[src/rtl/core_ctrl_pkg.sv]
// Shared definitions for the controller->core instruction interface.
// Holds the bit position of every inst field, the address field ranges
// and the err vector layout. The controller imports the same package,
// so both ends agree on the encoding.
package core_ctrl_pkg;

  localparam int INST_W    = 20;

  // Single-bit command fields of inst
  localparam int SFP_STORE = 19;
  localparam int SFP_ACC   = 18;
  localparam int SFP_DIV   = 17;
  localparam int OFIFO_RD  = 16;
  localparam int EXECUTE   = 7;
  localparam int LOAD      = 6;
  localparam int QMEM_RD   = 5;
  localparam int QMEM_WR   = 4;
  localparam int KMEM_RD   = 3;
  localparam int KMEM_WR   = 2;
  localparam int PMEM_RD   = 1;
  localparam int PMEM_WR   = 0;

  // Address fields of inst
  localparam int QK_ADD_HI = 15;
  localparam int QK_ADD_LO = 12;
  localparam int P_ADD_HI  = 11;
  localparam int P_ADD_LO  = 8;

  // Sticky protocol error bits
  localparam int ERR_W       = 5;
  localparam int ERR_Q_RDWR  = 0;
  localparam int ERR_K_RDWR  = 1;
  localparam int ERR_P_RDWR  = 2;
  localparam int ERR_LD_EXEC = 3;
  localparam int ERR_OVF     = 4;

  typedef logic [INST_W-1:0] inst_t;
  typedef logic [ERR_W-1:0]  err_t;

endpackage

[src/rtl/core_status_responder_if.sv]
// Controller<->core status interface.
//   inst        controller -> core  20-bit instruction word
//   start       controller -> core  begins a new pass
//   ofifo_valid core FIFO  -> core  output FIFO holds a complete row
//   q_full, k_full, ld_done, exec_done, out_wr, p_full
//               core -> controller  sequencing flags
//   err         core -> controller  sticky protocol errors
// master = controller side, slave = core (status responder) side.
interface core_status_responder_if;
  import core_ctrl_pkg::*;

  inst_t inst;
  logic  start;
  logic  ofifo_valid;
  logic  q_full;
  logic  k_full;
  logic  ld_done;
  logic  exec_done;
  logic  out_wr;
  logic  p_full;
  err_t  err;

  modport master (
    output inst, start, ofifo_valid,
    input  q_full, k_full, ld_done, exec_done, out_wr, p_full, err
  );

  modport slave (
    input  inst, start, ofifo_valid,
    output q_full, k_full, ld_done, exec_done, out_wr, p_full, err
  );

endinterface

[src/rtl/sat_event_counter.sv]
// Saturating event counter with a registered full flag.
//   clk    in   clock
//   reset  in   asynchronous active-low reset
//   clr    in   restart the count (takes priority over plain counting)
//   inc    in   qualifying event this cycle
//   cnt    out  events seen since clr, saturates at DEPTH
//   full   out  registered, 1 once cnt has reached DEPTH
//   ovf    out  combinational, event arriving while already full
module sat_event_counter #(
  parameter int DEPTH = 8
) (
  input  logic                         clk,
  input  logic                         reset,
  input  logic                         clr,
  input  logic                         inc,
  output logic [$clog2(DEPTH+1)-1:0]   cnt,
  output logic                         full,
  output logic                         ovf
);

  localparam int CW = $clog2(DEPTH+1);

  logic [CW-1:0] cnt_q, cnt_d, cnt_inc;
  logic          full_q, full_d;

  assign cnt_inc = cnt_q + CW'(1);

  always_comb begin
    cnt_d  = cnt_q;
    full_d = full_q;
    if (clr) begin
      // An event coincident with clr is the first event of the new pass.
      cnt_d  = inc ? CW'(1) : '0;
      full_d = inc && (DEPTH == 1);
    end else if (inc && !full_q) begin
      cnt_d  = cnt_inc;
      full_d = (cnt_inc == CW'(DEPTH));
    end
  end

  always_ff @(posedge clk or negedge reset) begin
    if (!reset) begin
      cnt_q  <= '0;
      full_q <= 1'b0;
    end else begin
      cnt_q  <= cnt_d;
      full_q <= full_d;
    end
  end

  assign cnt  = cnt_q;
  assign full = full_q;
  // Judged against the flag before any clr, so an overflow in a start
  // cycle is still reported.
  assign ovf  = inc & full_q;

endmodule

[src/rtl/core_status_responder.sv]
// Core-side status responder for the controller->core instruction bus.
// Counts qmem_wr, kmem_wr, load, execute and pmem_wr-with-ofifo_rd cycles
// since the last start and raises the matching sticky flag once each count
// reaches its depth. Also registers ofifo_valid as out_wr and collects
// sticky protocol errors.
//   clk    in   clock
//   reset  in   asynchronous active-low reset (0 = reset)
//   bus    slave side of core_status_responder_if
//            in : inst, start, ofifo_valid
//            out: q_full, k_full, ld_done, exec_done, out_wr, p_full, err
module core_status_responder
  import core_ctrl_pkg::*;
#(
  parameter int Q_DEPTH  = 8,
  parameter int K_DEPTH  = 8,
  parameter int LOAD_CYC = 8,
  parameter int EXEC_CYC = 8,
  parameter int P_DEPTH  = 8
) (
  input  logic                   clk,
  input  logic                   reset,
  core_status_responder_if.slave bus
);

  inst_t inst;
  logic  start;

  assign inst  = bus.inst;
  assign start = bus.start;

  logic q_inc, k_inc, l_inc, e_inc, p_inc;

  assign q_inc = inst[QMEM_WR];
  assign k_inc = inst[KMEM_WR];
  assign l_inc = inst[LOAD];
  assign e_inc = inst[EXECUTE];
  // SFP write-back (pmem_wr without ofifo_rd) does not fill PMEM.
  assign p_inc = inst[PMEM_WR] & inst[OFIFO_RD];

  logic [$clog2(Q_DEPTH+1)-1:0]  q_cnt;
  logic [$clog2(K_DEPTH+1)-1:0]  k_cnt;
  logic [$clog2(LOAD_CYC+1)-1:0] l_cnt;
  logic [$clog2(EXEC_CYC+1)-1:0] e_cnt;
  logic [$clog2(P_DEPTH+1)-1:0]  p_cnt;

  logic q_full, k_full, ld_done, exec_done, p_full;
  logic q_ovf, k_ovf, l_ovf, e_ovf, p_ovf;

  sat_event_counter #(.DEPTH(Q_DEPTH)) u_q_cnt (
    .clk(clk), .reset(reset), .clr(start), .inc(q_inc),
    .cnt(q_cnt), .full(q_full), .ovf(q_ovf)
  );

  sat_event_counter #(.DEPTH(K_DEPTH)) u_k_cnt (
    .clk(clk), .reset(reset), .clr(start), .inc(k_inc),
    .cnt(k_cnt), .full(k_full), .ovf(k_ovf)
  );

  sat_event_counter #(.DEPTH(LOAD_CYC)) u_l_cnt (
    .clk(clk), .reset(reset), .clr(start), .inc(l_inc),
    .cnt(l_cnt), .full(ld_done), .ovf(l_ovf)
  );

  sat_event_counter #(.DEPTH(EXEC_CYC)) u_e_cnt (
    .clk(clk), .reset(reset), .clr(start), .inc(e_inc),
    .cnt(e_cnt), .full(exec_done), .ovf(e_ovf)
  );

  sat_event_counter #(.DEPTH(P_DEPTH)) u_p_cnt (
    .clk(clk), .reset(reset), .clr(start), .inc(p_inc),
    .cnt(p_cnt), .full(p_full), .ovf(p_ovf)
  );

  err_t err_q, err_d, err_new;
  logic out_wr_q, out_wr_d;

  always_comb begin
    err_new              = '0;
    err_new[ERR_Q_RDWR]  = inst[QMEM_RD] & inst[QMEM_WR];
    err_new[ERR_K_RDWR]  = inst[KMEM_RD] & inst[KMEM_WR];
    err_new[ERR_P_RDWR]  = inst[PMEM_RD] & inst[PMEM_WR];
    err_new[ERR_LD_EXEC] = inst[LOAD] & inst[EXECUTE];
    // Only the memory writes can run past a full SRAM.
    err_new[ERR_OVF]     = q_ovf | k_ovf | p_ovf;
    // start wipes history but the current cycle's errors still land.
    err_d    = (start ? '0 : err_q) | err_new;
    out_wr_d = bus.ofifo_valid;
  end

  always_ff @(posedge clk or negedge reset) begin
    if (!reset) begin
      err_q    <= '0;
      out_wr_q <= 1'b0;
    end else begin
      err_q    <= err_d;
      out_wr_q <= out_wr_d;
    end
  end

  assign bus.q_full    = q_full;
  assign bus.k_full    = k_full;
  assign bus.ld_done   = ld_done;
  assign bus.exec_done = exec_done;
  assign bus.p_full    = p_full;
  assign bus.out_wr    = out_wr_q;
  assign bus.err       = err_q;

  // SFP controls, address fields, load/execute overruns and raw counts are
  // not used by this block.
  logic unused_ok;
  assign unused_ok = ^{inst[SFP_STORE], inst[SFP_ACC], inst[SFP_DIV],
                       inst[QK_ADD_HI:QK_ADD_LO], inst[P_ADD_HI:P_ADD_LO],
                       l_ovf, e_ovf, q_cnt, k_cnt, l_cnt, e_cnt, p_cnt};

endmodule
[src/flat_wrapper.sv]
// flat-port wrapper written by rule: the top's interface ports become plain ports
module core_status_responder_flat import core_ctrl_pkg::*;
#(
  parameter int Q_DEPTH  = 8,
  parameter int K_DEPTH  = 8,
  parameter int LOAD_CYC = 8,
  parameter int EXEC_CYC = 8,
  parameter int P_DEPTH  = 8
)
  (clk, reset, bus_inst, bus_start, bus_ofifo_valid, bus_q_full, bus_k_full, bus_ld_done, bus_exec_done, bus_out_wr, bus_p_full, bus_err);
  core_status_responder_if bus_i ();
  input  logic clk;
  input  logic reset;
  input wire logic [$bits(bus_i.inst)-1:0] bus_inst;
  input wire logic [$bits(bus_i.start)-1:0] bus_start;
  input wire logic [$bits(bus_i.ofifo_valid)-1:0] bus_ofifo_valid;
  output wire logic [$bits(bus_i.q_full)-1:0] bus_q_full;
  output wire logic [$bits(bus_i.k_full)-1:0] bus_k_full;
  output wire logic [$bits(bus_i.ld_done)-1:0] bus_ld_done;
  output wire logic [$bits(bus_i.exec_done)-1:0] bus_exec_done;
  output wire logic [$bits(bus_i.out_wr)-1:0] bus_out_wr;
  output wire logic [$bits(bus_i.p_full)-1:0] bus_p_full;
  output wire logic [$bits(bus_i.err)-1:0] bus_err;
  assign bus_i.inst = bus_inst;
  assign bus_i.start = bus_start;
  assign bus_i.ofifo_valid = bus_ofifo_valid;
  assign bus_q_full = bus_i.q_full;
  assign bus_k_full = bus_i.k_full;
  assign bus_ld_done = bus_i.ld_done;
  assign bus_exec_done = bus_i.exec_done;
  assign bus_out_wr = bus_i.out_wr;
  assign bus_p_full = bus_i.p_full;
  assign bus_err = bus_i.err;
  core_status_responder #(.Q_DEPTH(Q_DEPTH), .K_DEPTH(K_DEPTH), .LOAD_CYC(LOAD_CYC), .EXEC_CYC(EXEC_CYC), .P_DEPTH(P_DEPTH)) u_core (.clk(clk), .reset(reset), .bus(bus_i));
endmodule
[config.mk]
export PLATFORM = ihp-sg13g2
export DESIGN_NAME = core_status_responder_flat
export DESIGN_NICKNAME = d
export VERILOG_FILES = /design/src/rtl/core_ctrl_pkg.sv /design/src/rtl/core_status_responder_if.sv /design/src/rtl/sat_event_counter.sv /design/src/rtl/core_status_responder.sv /design/src/flat_wrapper.sv
export SDC_FILE = /design/constraint.sdc
export NUM_CORES = 1
export LEC_CHECK = 0
export BUFFER_PORTS_ARGS = -buffer_cell sg13g2_buf_2
export CORE_MARGIN = 22
export CORE_UTILIZATION = 48
export DETAILED_ROUTE_END_ITERATION = 6
export HOLD_SLACK_MARGIN = 0.05
export PLACE_DENSITY = 0.72
export SLEW_MARGIN = 20
export SYNTH_ARGS = -nofsm -noshare
export SYNTH_HDL_FRONTEND = slang
export SYNTH_SLANG_ARGS = --single-unit
[constraint.sdc]
create_clock -name clk -period 2.22 [get_ports clk]
set_input_delay 0.444 -clock clk [delete_from_list [all_inputs] [get_ports clk]]
set_output_delay 0.444 -clock clk [all_outputs]
set_load 0.01 [all_outputs]
==> reports/metrics.json, run 1 <==
{
  "logic_synthesis": {
    "ys.flop_type": "sg13g2_dfrbpq_1",
    "muxShareOfSynthArea_pct": 0.698,
    "postSynthCellCount": 142,
    "synth_top_cell_by_area": "sg13g2_dfrbpq_1",
    "ys_ff_latch": 31,
    "synth_xor_area_share_pct": 2.23,
    "synth-compound-area-share_pct": 14.2,
    "synth-seq-area-share_pct": 58.5,
    "synth_area_leaders": "sg13g2_dfrbpq_1 (58%), sg13g2_o21ai_1 (7.3%), sg13g2_a21oi_1 (4.2%), sg13g2_inv_1 (3.1%), sg13g2_nand2_1 (2.8%)",
    "mappedNetlistNets": 166,
    "avgSynthCellArea_um2": 18.3,
    "synth_comb_area_leader": "simple AND/OR/NAND/NOR gates",
    "synthDistinctLibCells": 25,
    "post_synth_and_or_nand_nor_area_fraction_pct": 17.1,
    "syn-cell-area_um2": 2600,
    "synth_largest_type_area_fraction_pct": 58.5,
    "yosysWarningCount": 1
  },
  "placed_design": {
    "buffer_ports.inserted": 23,
    "finalWeightedCongestion": 0.505,
    "place_hpwl_mm": 3.12,
    "placedInstanceArea_um2": 2770
  },
  "grt": {
    "global_route.usage.metal3_pct": 6.87,
    "vias_in_the_first_global_route": 1117,
    "grt_first_pass_wirelength_mm": 6.59,
    "metal2_usage_in_global_routing_pct": 11.5,
    "antenna_found_initial": 0,
    "gr-max-usage-layer": "Metal2",
    "grt_util_metal4_pct": 0,
    "global_route.usage.total_pct": 4.45,
    "pin_count_of_the_biggest_net_entering_global_routing": 9,
    "globalRouteOverflowTotal": 0
  },
  "die": {
    "ports": 35,
    "fp-row-count": 19,
    "die_y_um": 118,
    "nWellTaps": 0,
    "initial_core_utilization_pct": 49.3,
    "die-area_um2": 13800,
    "placeableCoreArea_um2": 5270,
    "floorplan.die.width_um": 118
  },
  "cts": {
    "cts.sinks": 31,
    "worst_skew_pair.late_latency_ns": 0.22,
    "postCtsSetupRepairBufs": 0,
    "worst_setup_hold_path_clk_slew_ns": 0.03,
    "cts-hold-fix-buffers": 0,
    "clock_tree.root_cell": "sg13g2_buf_4",
    "cts-root-to-sink-buffers": 2,
    "tritoncts": "done",
    "cts_resized": 0,
    "clock_tree.htree_level_count": 3,
    "cts_buffers": 9
  },
  "routing": {
    "vias_per_cell": 6.10,
    "ant_nets": 0,
    "drcViolationCount": 0,
    "route.final.wire_length_mm": 4.10,
    "average_wire_length_per_cell_after_detail_routing_um": 23.0,
    "route.vias.total": 1086,
    "drtIter0Drc": 27,
    "drtPass1Iterations": 4
  },
  "sta": {
    "timing.fmax_mhz": 869,
    "finalSetupViolations": 0,
    "setup_tns_ns": 0,
    "hold_ws_ns": 0.293,
    "rsz0062_at_grt": "false",
    "layout_min_cycle_time_ns": 1.15,
    "finClkSkew_ns": 0.00495,
    "max_slew_margin_pct": 89.2,
    "min_period_over_period_pct": 51.9,
    "timing.final.hold_violations": 0,
    "final_max_slew_viol_count": 0,
    "fanout_violations": 0,
    "worst-slew-pin-transition_ns": 0.271
  },
  "worst_setup_path": {
    "cpMostUsedCell": "sg13g2_buf_1",
    "timing.rr.start": "u_core.u_k_cnt.full$_DFFE_PN0P_",
    "path_max_fanout": 8,
    "critical-path-top-delay-family": "buffers and inverters",
    "timing.reg2reg.setup_slack_ns": 1.30,
    "critPathBufInv": 4,
    "timing.rr.end": "u_core.u_k_cnt.cnt[2]$_DFFE_PN0P_",
    "cp.arrival_ns": 1.24,
    "cp_slowest_stage_delay_ns": 0.20,
    "sequence_of_cells_on_the_critical_path": "buf_2 -> buf_1 -> buf_1 -> buf_1 -> o21ai_1 -> a21oi_1",
    "worst_setup_path_start_kind": "input port",
    "crit_slowest_cell": "sg13g2_buf_1",
    "critPathCaptureType": "flop",
    "cp.required_ns": 2.31,
    "path_class": "in -> reg",
    "r2r.worst_path.cells": 3
  },
  "worst_hold_path": {
    "endpoint_worst_hold": "u_core.u_k_cnt.cnt[0]$_DFFE_PN0P_",
    "hold_class": "reg -> reg",
    "worstHoldPathCells": 2,
    "hold_start": "u_core.u_k_cnt.cnt[0]$_DFFE_PN0P_"
  },
  "power_and_ir_drop": {
    "power.density_nw_per_um2": 395,
    "vdd.ir_drop.worst_mv": 3.62,
    "leakagePower_nw": 163
  },
  "job": {
    "maxCapViolCount": 0
  },
  "layout": {
    "drive_gt1_share_pct": 19.7,
    "final_common_cell": "sg13g2_dfrbpq_1",
    "nets": 203,
    "most-common-layout-cells": "sg13g2_dfrbpq_1 (31), sg13g2_buf_2 (23), sg13g2_o21ai_1 (21)",
    "inserted_diodes": 0,
    "finalInstanceArea_um2": 2910,
    "area_growth_syn_to_layout_pct": 11.9
  },
  "run_status": {
    "status": "finished, final reports clean"
  }
}
[worst register-to-register path, delay by kind of cell (launching register included)]
family | cells | stage delay, ns
DFF | 1 | 0.20
and+or+nand+nor | 2 | 0.51
AOI/OAI and AO/OA | 1 | 0.08
[synthesized netlist by cell type, drive strengths merged (2+ instances only)]
library cell / count
a21oi: 12
a22oi: 5
and2: 2
buf: 7
dfrbpq: 31
inv: 15
nand2: 11
nand2b: 2
nand3b: 4
nand4: 2
nor2: 8
nor2b: 5
o21ai: 21
or3: 6
or4: 3
xnor2: 4
[flip-flops by register name, indices dropped and copies added (netlist names), 4 cells and up]
register	flops
u_core.bus.err	5
u_core.u_e_cnt.cnt	4
u_core.u_k_cnt.cnt	4
u_core.u_l_cnt.cnt	4
u_core.u_p_cnt.cnt	4
u_core.u_q_cnt.cnt	4
[layer usage]
metal,routed length (µm),share of wire (%),vias up
Metal5,0,0,-
Metal4,66,1.6,0
Metal1,-,-,586
Metal2,2330,57,484
Metal3,1700,42,16
[power by group]
| part | total [mW] | switching, mW | internal (mW) |
|---|---|---|---|
| Combinational | 0.0736 | 0.0440 | 0.0295 |
| Clock | 0.277 | 0.128 | 0.149 |
| Sequential | 0.797 | 0.0105 | 0.786 |
| Total | 1.15 | 0.182 | 0.965 |
[final cells by class]
cell class              count  area (µm²)
clock inverters             1        5.44
fillers                   287        2370
multi-input cells          89         889
inverters                  15        81.6
flip-flops and latches     31        1520
clock buffers               9         131
repair buffers             33         281
[how the worst max path moves through the flow]
stage                startpoint                           endpoint  slack, ns  cells after the start
global route          bus_start  u_core.u_k_cnt.cnt[0]$_DFFE_PN0P_        1.0                      6
floorplan           bus_inst[7]    u_core.u_e_cnt.full$_DFFE_PN0P_       1.26                      4
CTS                   bus_start  u_core.u_k_cnt.cnt[0]$_DFFE_PN0P_       1.07                      6
finish                bus_start  u_core.u_k_cnt.cnt[0]$_DFFE_PN0P_       1.07                      6
detailed placement    bus_start  u_core.u_p_cnt.cnt[2]$_DFFE_PN0P_       0.85                      6
global placement      bus_start  u_core.u_p_cnt.cnt[2]$_DFFE_PN0P_       0.91                      6
[cells by family after synthesis]
family | count (synthesis)
AND/OR/NAND/NOR | 45
flip-flops | 31
buffers and inverters | 22
AO/OA/AOI/OAI | 39
XOR/XNOR | 4
multiplexers | 1
[through the flow]
| stage | setup WS, ns | util [%] | instances | power, mW |
|---|---|---|---|---|
| after floorplan | 1.26 | - | 142 | 0.852 |
| after global placement | 0.907 | 52.5 | 168 | 0.874 |
| after detailed placement | 0.853 | 52.5 | 168 | 0.878 |
| after CTS | 1.07 | 55.1 | 178 | 1.15 |
| after global routing | 0.997 | 55.1 | 178 | 1.18 |
| final | 1.07 | 55.1 | 178 | 1.15 |
(Power assumes the default switching activity.)
==> run 2, diff against run 1 <==
PLACE_DENSITY = 0.75   (was 0.72)
clock period = 1 ns   (was 2.22 ns; I/O delays follow)
==> run 2 against run 1 <==
Net effect:
- sequential share of layout area down 0.42 points
- power rose by 120%
- clock skew shrank 0.0031 ns
- utilization rose by 0.45 points
- critical endpoint is now u_core.u_e_cnt.cnt[3]$_DFFE_PN0P_
- highest routed layer unchanged
==> reports/metrics.json, run 2 (synthesis gave the netlist of run 1 again) <==
{
  "cts": {
    "worst_skew_pair.late_latency": {"value": 0.21, "unit": "ns", "change": "was 0.22 ns"},
    "cts_resized": {"value": 0, "change": "unchanged"},
    "cts-hold-fix-buffers": {"value": 0, "change": "unchanged"},
    "cts_buffers": {"value": 9, "change": "unchanged"},
    "clock_tree.root_cell": {"value": "sg13g2_buf_4", "change": "unchanged"},
    "postCtsSetupRepairBufs": {"value": 0, "change": "unchanged"},
    "tritoncts": {"value": "done", "change": "unchanged"},
    "worst_setup_hold_path_clk_slew": {"value": 0.04, "unit": "ns", "change": "was 0.03 ns"},
    "cts.sinks": {"value": 31, "change": "unchanged"},
    "clock_tree.htree_level_count": {"value": 3, "change": "unchanged"},
    "cts-root-to-sink-buffers": {"value": 2, "change": "unchanged"}
  },
  "die": {
    "die_y": {"value": 118, "unit": "µm", "change": "unchanged"},
    "fp-row-count": {"value": 19, "change": "unchanged"},
    "nWellTaps": {"value": 0, "change": "unchanged"},
    "initial_core_utilization": {"value": 49.3, "unit": "%", "change": "unchanged"},
    "floorplan.die.width": {"value": 118, "unit": "µm", "change": "unchanged"},
    "placeableCoreArea": {"value": 5270, "unit": "µm²", "change": "unchanged"},
    "die-area": {"value": 13800, "unit": "µm²", "change": "unchanged"},
    "ports": {"value": 35, "change": "unchanged"}
  },
  "placed_design": {
    "buffer_ports.inserted": {"value": 23, "change": "unchanged"},
    "place_hpwl": {"value": 3.13, "unit": "mm", "change": "was 3.12 mm"},
    "finalWeightedCongestion": {"value": 0.496, "change": "was 0.505"},
    "dp_cells": {"value": 170, "change": "was 168"},
    "placedInstanceArea": {"value": 2790, "unit": "µm²", "change": "was 2770 µm²"}
  },
  "grt": {
    "antenna_found_initial": {"value": 0, "change": "unchanged"},
    "grt_first_pass_wirelength": {"value": 6.64, "unit": "mm", "change": "was 6.59 mm"},
    "vias_in_the_first_global_route": {"value": 1126, "change": "was 1,117"},
    "pin_count_of_the_biggest_net_entering_global_routing": {"value": 9, "change": "unchanged"},
    "global_route.usage.total": {"value": 4.38, "unit": "%", "change": "was 4.45%"},
    "globalRouteOverflowTotal": {"value": 0, "change": "unchanged"}
  },
  "layout": {
    "area_growth_syn_to_layout": {"value": 12.8, "unit": "%", "change": "was 11.9%"},
    "multi_input_gate_area_in_the_final_layout": {"value": 889, "unit": "µm²", "change": "unchanged"},
    "final_common_cell": {"value": "sg13g2_dfrbpq_1", "change": "unchanged"},
    "seqCellArea": {"value": 1520, "unit": "µm²", "change": "unchanged"},
    "finalInstanceArea": {"value": 2930, "unit": "µm²", "change": "was 2910 µm²"},
    "drive_gt1_share": {"value": 22.2, "unit": "%", "change": "was 19.7%"},
    "fin_util": {"value": 55.6, "unit": "%", "change": "was 55.1%"},
    "largest_register_ff_count": {"value": 5, "change": "unchanged"},
    "inserted_diodes": {"value": 0, "change": "unchanged"},
    "finalNonFillerCells": {"value": 180, "change": "was 178"},
    "fillerInstances": {"value": 287, "change": "unchanged"},
    "most-common-layout-cells": {"value": "sg13g2_dfrbpq_1 (31), sg13g2_buf_2 (28), sg13g2_o21ai_1 (21)", "change": "was sg13g2_dfrbpq_1 (31), sg13g2_buf_2 (23), sg13g2_o21ai_1 (21)"},
    "nets": {"value": 205, "change": "was 203"}
  },
  "worst_setup_path": {
    "timing.reg2reg.setup_slack": {"value": 0.14, "unit": "ns", "change": "was 1.30 ns"},
    "cp.required": {"value": 1.09, "unit": "ns", "change": "was 2.31 ns"},
    "critPathCaptureType": {"value": "flop", "change": "unchanged"},
    "worst_setup_path_start_kind": {"value": "flop", "change": "was input port"},
    "cp.arrival": {"value": 0.95, "unit": "ns", "change": "was 1.24 ns"},
    "path_class": {"value": "reg -> reg", "change": "was in -> reg"},
    "path_max_fanout": {"value": 6, "change": "was 8"}
  },
  "sta": {
    "layout_min_cycle_time_ns": 0.859,
    "timing.final.hold_violations": {"value": 0, "change": "unchanged"},
    "setup_tns": {"value": 0, "unit": "ns", "change": "unchanged"},
    "min_period_over_period_pct": 85.9,
    "finalSetupViolations": {"value": 0, "change": "unchanged"},
    "final_max_slew_viol_count": {"value": 0, "change": "unchanged"},
    "rsz0062_at_grt": {"value": "false", "change": "unchanged"},
    "hold_ws": {"value": 0.0769, "unit": "ns", "change": "was 0.293 ns"},
    "fanout_violations": {"value": 0, "change": "unchanged"},
    "worst-slew-pin-transition": {"value": 0.236, "unit": "ns", "change": "was 0.271 ns"},
    "timing.fmax_mhz": 1160,
    "max_slew_margin": {"value": 90.6, "unit": "%", "change": "was 89.2%"},
    "finClkSkew": {"value": 0.00185, "unit": "ns", "change": "was 0.00495 ns"}
  },
  "job": {
    "maxCapViolCount": {"value": 0, "change": "unchanged"}
  },
  "routing": {
    "drcViolationCount": {"value": 0, "change": "unchanged"},
    "vias_per_cell": {"value": 6.05, "change": "was 6.10"},
    "route.final.wire_length": {"value": 4.08, "unit": "mm", "change": "was 4.10 mm"},
    "drtIter0Drc": {"value": 41, "change": "was 27"},
    "drtPass1Iterations": {"value": 4, "change": "unchanged"},
    "ant_nets": {"value": 0, "change": "unchanged"},
    "route.vias.total": {"value": 1089, "change": "was 1,086"},
    "average_wire_length_per_cell_after_detail_routing": {"value": 22.7, "unit": "µm", "change": "was 23.0 µm"}
  },
  "power_and_ir_drop": {
    "power.density": {"value": 870, "unit": "nW/µm²", "change": "was 395 nW/µm²"},
    "vdd.ir_drop.worst": {"value": 5.32, "unit": "mV", "change": "was 3.62 mV"},
    "leakagePower": {"value": 162, "unit": "nW", "change": "was 163 nW"}
  },
  "worst_hold_path": {
    "hold_class": {"value": "in -> reg", "change": "was reg -> reg"}
  },
  "run_status": {
    "status": {"value": "finished, final reports clean", "change": "unchanged"}
  }
}
## run 2: report_power, final
group          switching, mW  total [mW]  internal (mW)
clock network          0.281       0.612          0.331
logic                 0.0976       0.167         0.0692
registers             0.0249        1.77           1.75
total                  0.403        2.55           2.15
## run 2: final timing paths
kind                                              startpoint                                end  cells past startpoint
setup / recovery             u_core.u_e_cnt.full$_DFFE_PN0P_  u_core.u_e_cnt.cnt[3]$_DFFE_PN0P_                      3
hold / removal                               bus_ofifo_valid        u_core.bus.out_wr$_DFF_PN0_                      1
setup reg to reg             u_core.u_e_cnt.full$_DFFE_PN0P_  u_core.u_e_cnt.cnt[3]$_DFFE_PN0P_                      3
hold reg to reg            u_core.u_k_cnt.cnt[0]$_DFFE_PN0P_  u_core.u_k_cnt.cnt[0]$_DFFE_PN0P_                      2
max in group asynchronous                              reset        u_core.bus.err[0]$_DFF_PN0_                      2
min in group asynchronous                              reset  u_core.u_p_cnt.cnt[3]$_DFFE_PN0P_                      1
## run 2: worst max-delay path, stage by stage (launching register included)
cell and delay (ns):
sg13g2_dfrbpq_1 0.19, sg13g2_nand3b_1 0.24, sg13g2_or4_1 0.26, sg13g2_nand2_1 0.05
## run 2: layout make-up
class | instances | share of cell area (%)
multi-input combinational | 89 | 30.3
clock inverter | 1 | 0.186
inverter | 15 | 2.79
clock buffer | 9 | 4.46
timing repair buffer | 35 | 10.4
sequential | 31 | 51.8
## run 2: layer usage
metal | track usage (%) | routed length (µm) | up-vias
Metal4 | 0 | 86 | 0
Metal5 | 0 | 0 | -
Metal1 | - | - | 584
Metal2 | 12.0 | 2440 | 486
Metal3 | 6.25 | 1560 | 19
## run 2: stage by stage
step / setup slack (ns) / power [mW]
after global routing: 0.0819 / 2.64
after detailed placement: 0.0936 / 1.96
after CTS: 0.141 / 2.57
after floorplan: 0.255 / 1.89
final: 0.141 / 2.55
after global placement: 0.106 / 1.94
==> run 3, diff against run 2 <==
PLACE_DENSITY = 0.76   (was 0.75)
==> run 3 against run 2 <==
Net effect:
- worst setup slack improved by 0.0025 ns
- hold slack improved by 0.085 ns
- register-to-register slack about the same
- fmax increased by 0.30%
- non-clock buffer count increased by 5
- sequential power about the same
- critical path type unchanged
- design area increased by 1.4%
- highest routed layer unchanged
==> reports/metrics.json, run 3 (synthesis gave the netlist of run 1 again) <==
{
  "cts": {
    "tritoncts": {"value": "done", "change": "unchanged"},
    "cts.sinks": {"value": 31, "change": "unchanged"},
    "worst_setup_hold_path_clk_slew": {"value": 0.04, "unit": "ns", "change": "about the same"},
    "worst_skew_pair.late_latency": {"value": 0.21, "unit": "ns", "change": "about the same"},
    "cts-root-to-sink-buffers": {"value": 2, "change": "unchanged"},
    "clock_tree.root_cell": {"value": "sg13g2_buf_4", "change": "unchanged"},
    "cts_buffers": {"value": 9, "change": "unchanged"},
    "clock_tree.htree_level_count": {"value": 3, "change": "unchanged"}
  },
  "sta": {
    "setup_slack": {"value": 0.143, "unit": "ns", "change": "was 0.141 ns"},
    "finClkSkew": {"value": 0.00266, "unit": "ns", "change": "was 0.00185 ns"},
    "timing.fmax": {"value": 1170, "unit": "MHz", "change": "was 1160 MHz"},
    "max_slew_margin": {"value": 90.5, "unit": "%", "change": "was 90.6%"},
    "min_period_over_period": {"value": 85.7, "unit": "%", "change": "was 85.9%"},
    "rsz0062_at_grt": {"value": "false", "change": "unchanged"},
    "finalSetupViolations": {"value": 0, "change": "unchanged"},
    "fanout_violations": {"value": 0, "change": "unchanged"},
    "layout_min_cycle_time": {"value": 0.857, "unit": "ns", "change": "was 0.859 ns"},
    "setup_tns": {"value": 0, "unit": "ns", "change": "unchanged"},
    "worst-slew-pin-transition": {"value": 0.238, "unit": "ns", "change": "was 0.236 ns"},
    "timing.final.hold_violations": {"value": 0, "change": "unchanged"},
    "hold_ws": {"value": 0.162, "unit": "ns", "change": "was 0.0769 ns"},
    "final_max_slew_viol_count": {"value": 0, "change": "unchanged"}
  },
  "layout": {
    "most-common-layout-cells": {"value": "sg13g2_dfrbpq_1 (31), sg13g2_buf_2 (25), sg13g2_o21ai_1 (21)", "change": "was sg13g2_dfrbpq_1 (31), sg13g2_buf_2 (28), sg13g2_o21ai_1 (21)"},
    "finalNonFillerCells": {"value": 185, "change": "was 180"},
    "final_common_cell": {"value": "sg13g2_dfrbpq_1", "change": "unchanged"},
    "drive_gt1_share": {"value": 20.0, "unit": "%", "change": "was 22.2%"},
    "area_growth_syn_to_layout": {"value": 14.3, "unit": "%", "change": "was 12.8%"},
    "nets": {"value": 210, "change": "was 205"},
    "largest_register_ff_count": {"value": 5, "change": "unchanged"},
    "inserted_diodes": {"value": 0, "change": "unchanged"}
  },
  "worst_setup_path": {
    "critPathCaptureType": {"value": "flop", "change": "unchanged"},
    "path_max_fanout": {"value": 6, "change": "unchanged"},
    "r2r.worst_path.cells": {"value": 3, "change": "unchanged"},
    "timing.rr.start": {"value": "u_core.u_e_cnt.full$_DFFE_PN0P_", "change": "unchanged"},
    "path_class": {"value": "reg -> reg", "change": "unchanged"},
    "timing.reg2reg.setup_slack": {"value": 0.14, "unit": "ns", "change": "about the same"},
    "timing.rr.end": {"value": "u_core.u_e_cnt.full$_DFFE_PN0P_", "change": "was u_core.u_e_cnt.cnt[3]$_DFFE_PN0P_"},
    "cp.arrival": {"value": 0.95, "unit": "ns", "change": "about the same"},
    "cp.required": {"value": 1.09, "unit": "ns", "change": "about the same"},
    "worst_setup_path_start_kind": {"value": "flop", "change": "unchanged"},
    "worstSetupStartpoint": {"value": "u_core.u_e_cnt.full$_DFFE_PN0P_", "change": "unchanged"},
    "worst_setup_path_endpoint": {"value": "u_core.u_e_cnt.full$_DFFE_PN0P_", "change": "was u_core.u_e_cnt.cnt[3]$_DFFE_PN0P_"}
  },
  "die": {
    "floorplan.die.width": {"value": 118, "unit": "µm", "change": "unchanged"},
    "die_y": {"value": 118, "unit": "µm", "change": "unchanged"},
    "placeableCoreArea": {"value": 5270, "unit": "µm²", "change": "unchanged"},
    "nWellTaps": {"value": 0, "change": "unchanged"},
    "initial_core_utilization": {"value": 49.3, "unit": "%", "change": "unchanged"},
    "ports": {"value": 35, "change": "unchanged"},
    "fp-row-count": {"value": 19, "change": "unchanged"},
    "die-area": {"value": 13800, "unit": "µm²", "change": "unchanged"}
  },
  "grt": {
    "vias_in_the_first_global_route": {"value": 1083, "change": "was 1,126"},
    "pin_count_of_the_biggest_net_entering_global_routing": {"value": 9, "change": "unchanged"},
    "globalRouteOverflowTotal": {"value": 0, "change": "unchanged"},
    "antenna_found_initial": {"value": 0, "change": "unchanged"},
    "grt_first_pass_wirelength": {"value": 6.51, "unit": "mm", "change": "was 6.64 mm"},
    "global_route.usage.total": {"value": 4.40, "unit": "%", "change": "was 4.38%"}
  },
  "routing": {
    "drtIter0Drc": {"value": 77, "change": "was 41"},
    "route.vias.total": {"value": 1084, "change": "was 1,089"},
    "drcViolationCount": {"value": 0, "change": "unchanged"},
    "average_wire_length_per_cell_after_detail_routing": {"value": 22.0, "unit": "µm", "change": "was 22.7 µm"},
    "ant_nets": {"value": 0, "change": "unchanged"},
    "drtPass1Iterations": {"value": 4, "change": "unchanged"},
    "route.final.wire_length": {"value": 4.07, "unit": "mm", "change": "was 4.08 mm"},
    "vias_per_cell": {"value": 5.86, "change": "was 6.05"}
  },
  "power_and_ir_drop": {
    "leakagePower": {"value": 162, "unit": "nW", "change": "about the same"},
    "power.density": {"value": 857, "unit": "nW/µm²", "change": "was 870 nW/µm²"},
    "vdd.ir_drop.worst": {"value": 5.75, "unit": "mV", "change": "was 5.32 mV"}
  },
  "placed_design": {
    "place_hpwl": {"value": 3.16, "unit": "mm", "change": "was 3.13 mm"},
    "finalWeightedCongestion": {"value": 0.496, "change": "about the same"},
    "dpl_worst_slack": {"value": 0.0898, "unit": "ns", "change": "was 0.0936 ns"},
    "dp_cells": {"value": 174, "change": "was 170"},
    "buffer_ports.inserted": {"value": 23, "change": "unchanged"}
  },
  "worst_hold_path": {
    "hold_class": {"value": "in -> reg", "change": "unchanged"}
  },
  "run_status": {
    "status": {"value": "finished, final reports clean", "change": "unchanged"}
  },
  "job": {
    "maxCapViolCount": {"value": 0, "change": "unchanged"}
  }
}
run 3: cell types whose count changed in the layout (fill, tap and decap cells not counted):
cell                  previous run  this run
sg13g2_buf_1                     7        14
sg13g2_buf_2                    28        25
sg13g2_dlygate4sd3_1             0         1
run 3: area by class of cell:
class / count / area [µm²]
clock buffers: 9 / 131
clock inverters: 1 / 5.44
fillers: 280 / 2300
inverters: 15 / 81.6
multi-input cells: 89 / 889
flip-flops and latches: 31 / 1520
repair buffers: 40 / 345
run 3: power by group:
group          switching [mW]  internal [mW]
logic                  0.0990         0.0727
clock network           0.272          0.331
registers              0.0245           1.75
total                   0.395           2.15
run 3: worst min path at each step:
stage,start,end,slack [ns],cells after the start
final,bus_inst[6],u_core.u_l_cnt.cnt[0]$_DFFE_PN0P_,0.16,3
after global routing,bus_inst[7],u_core.u_e_cnt.cnt[0]$_DFFE_PN0P_,0.14,3
after CTS,bus_ofifo_valid,u_core.bus.out_wr$_DFF_PN0_,0.06,1
after detailed placement,u_core.u_k_cnt.cnt[0]$_DFFE_PN0P_,u_core.u_k_cnt.cnt[0]$_DFFE_PN0P_,0.29,2
after global placement,u_core.u_k_cnt.cnt[0]$_DFFE_PN0P_,u_core.u_k_cnt.cnt[0]$_DFFE_PN0P_,0.28,2
after floorplan,bus_ofifo_valid,u_core.bus.out_wr$_DFF_PN0_,0.23,0
run 3: stage by stage:
stage | util, % | cell area (µm²) | power [mW]
final | 56.3 | 2970 | 2.54
after global routing | 56.3 | 2970 | 2.64
after CTS | 56.0 | 2950 | 2.56
after detailed placement | 53.4 | 2820 | 1.96
after global placement | 53.4 | 2820 | 1.95
after floorplan | - | 2600 | 1.89
run 3: what timing repair did:
action | in CTS | in global routing
endpoints found under the setup margin | 0 | 0
setup buffers | 0 | 0
endpoints found under the hold margin | 0 | 1
gates resized for setup | 0 | 0
hold buffers | 0 | 1
run 3: metal layers:
layer	share of wire, %	vias up	routed length [µm]	global-route usage, %
Metal1	-	595	-	-
Metal2	59	479	2410	11.6
Metal3	40	10	1610	6.64
Metal4	1.1	0	43	0
Metal5	0	-	0	0
run 3: critical path, cell delays in order (launching register included):
cell and delay [ns]:
sg13g2_dfrbpq_1 0.19, sg13g2_nand3b_1 0.24, sg13g2_or4_1 0.26, sg13g2_o21ai_1 0.04
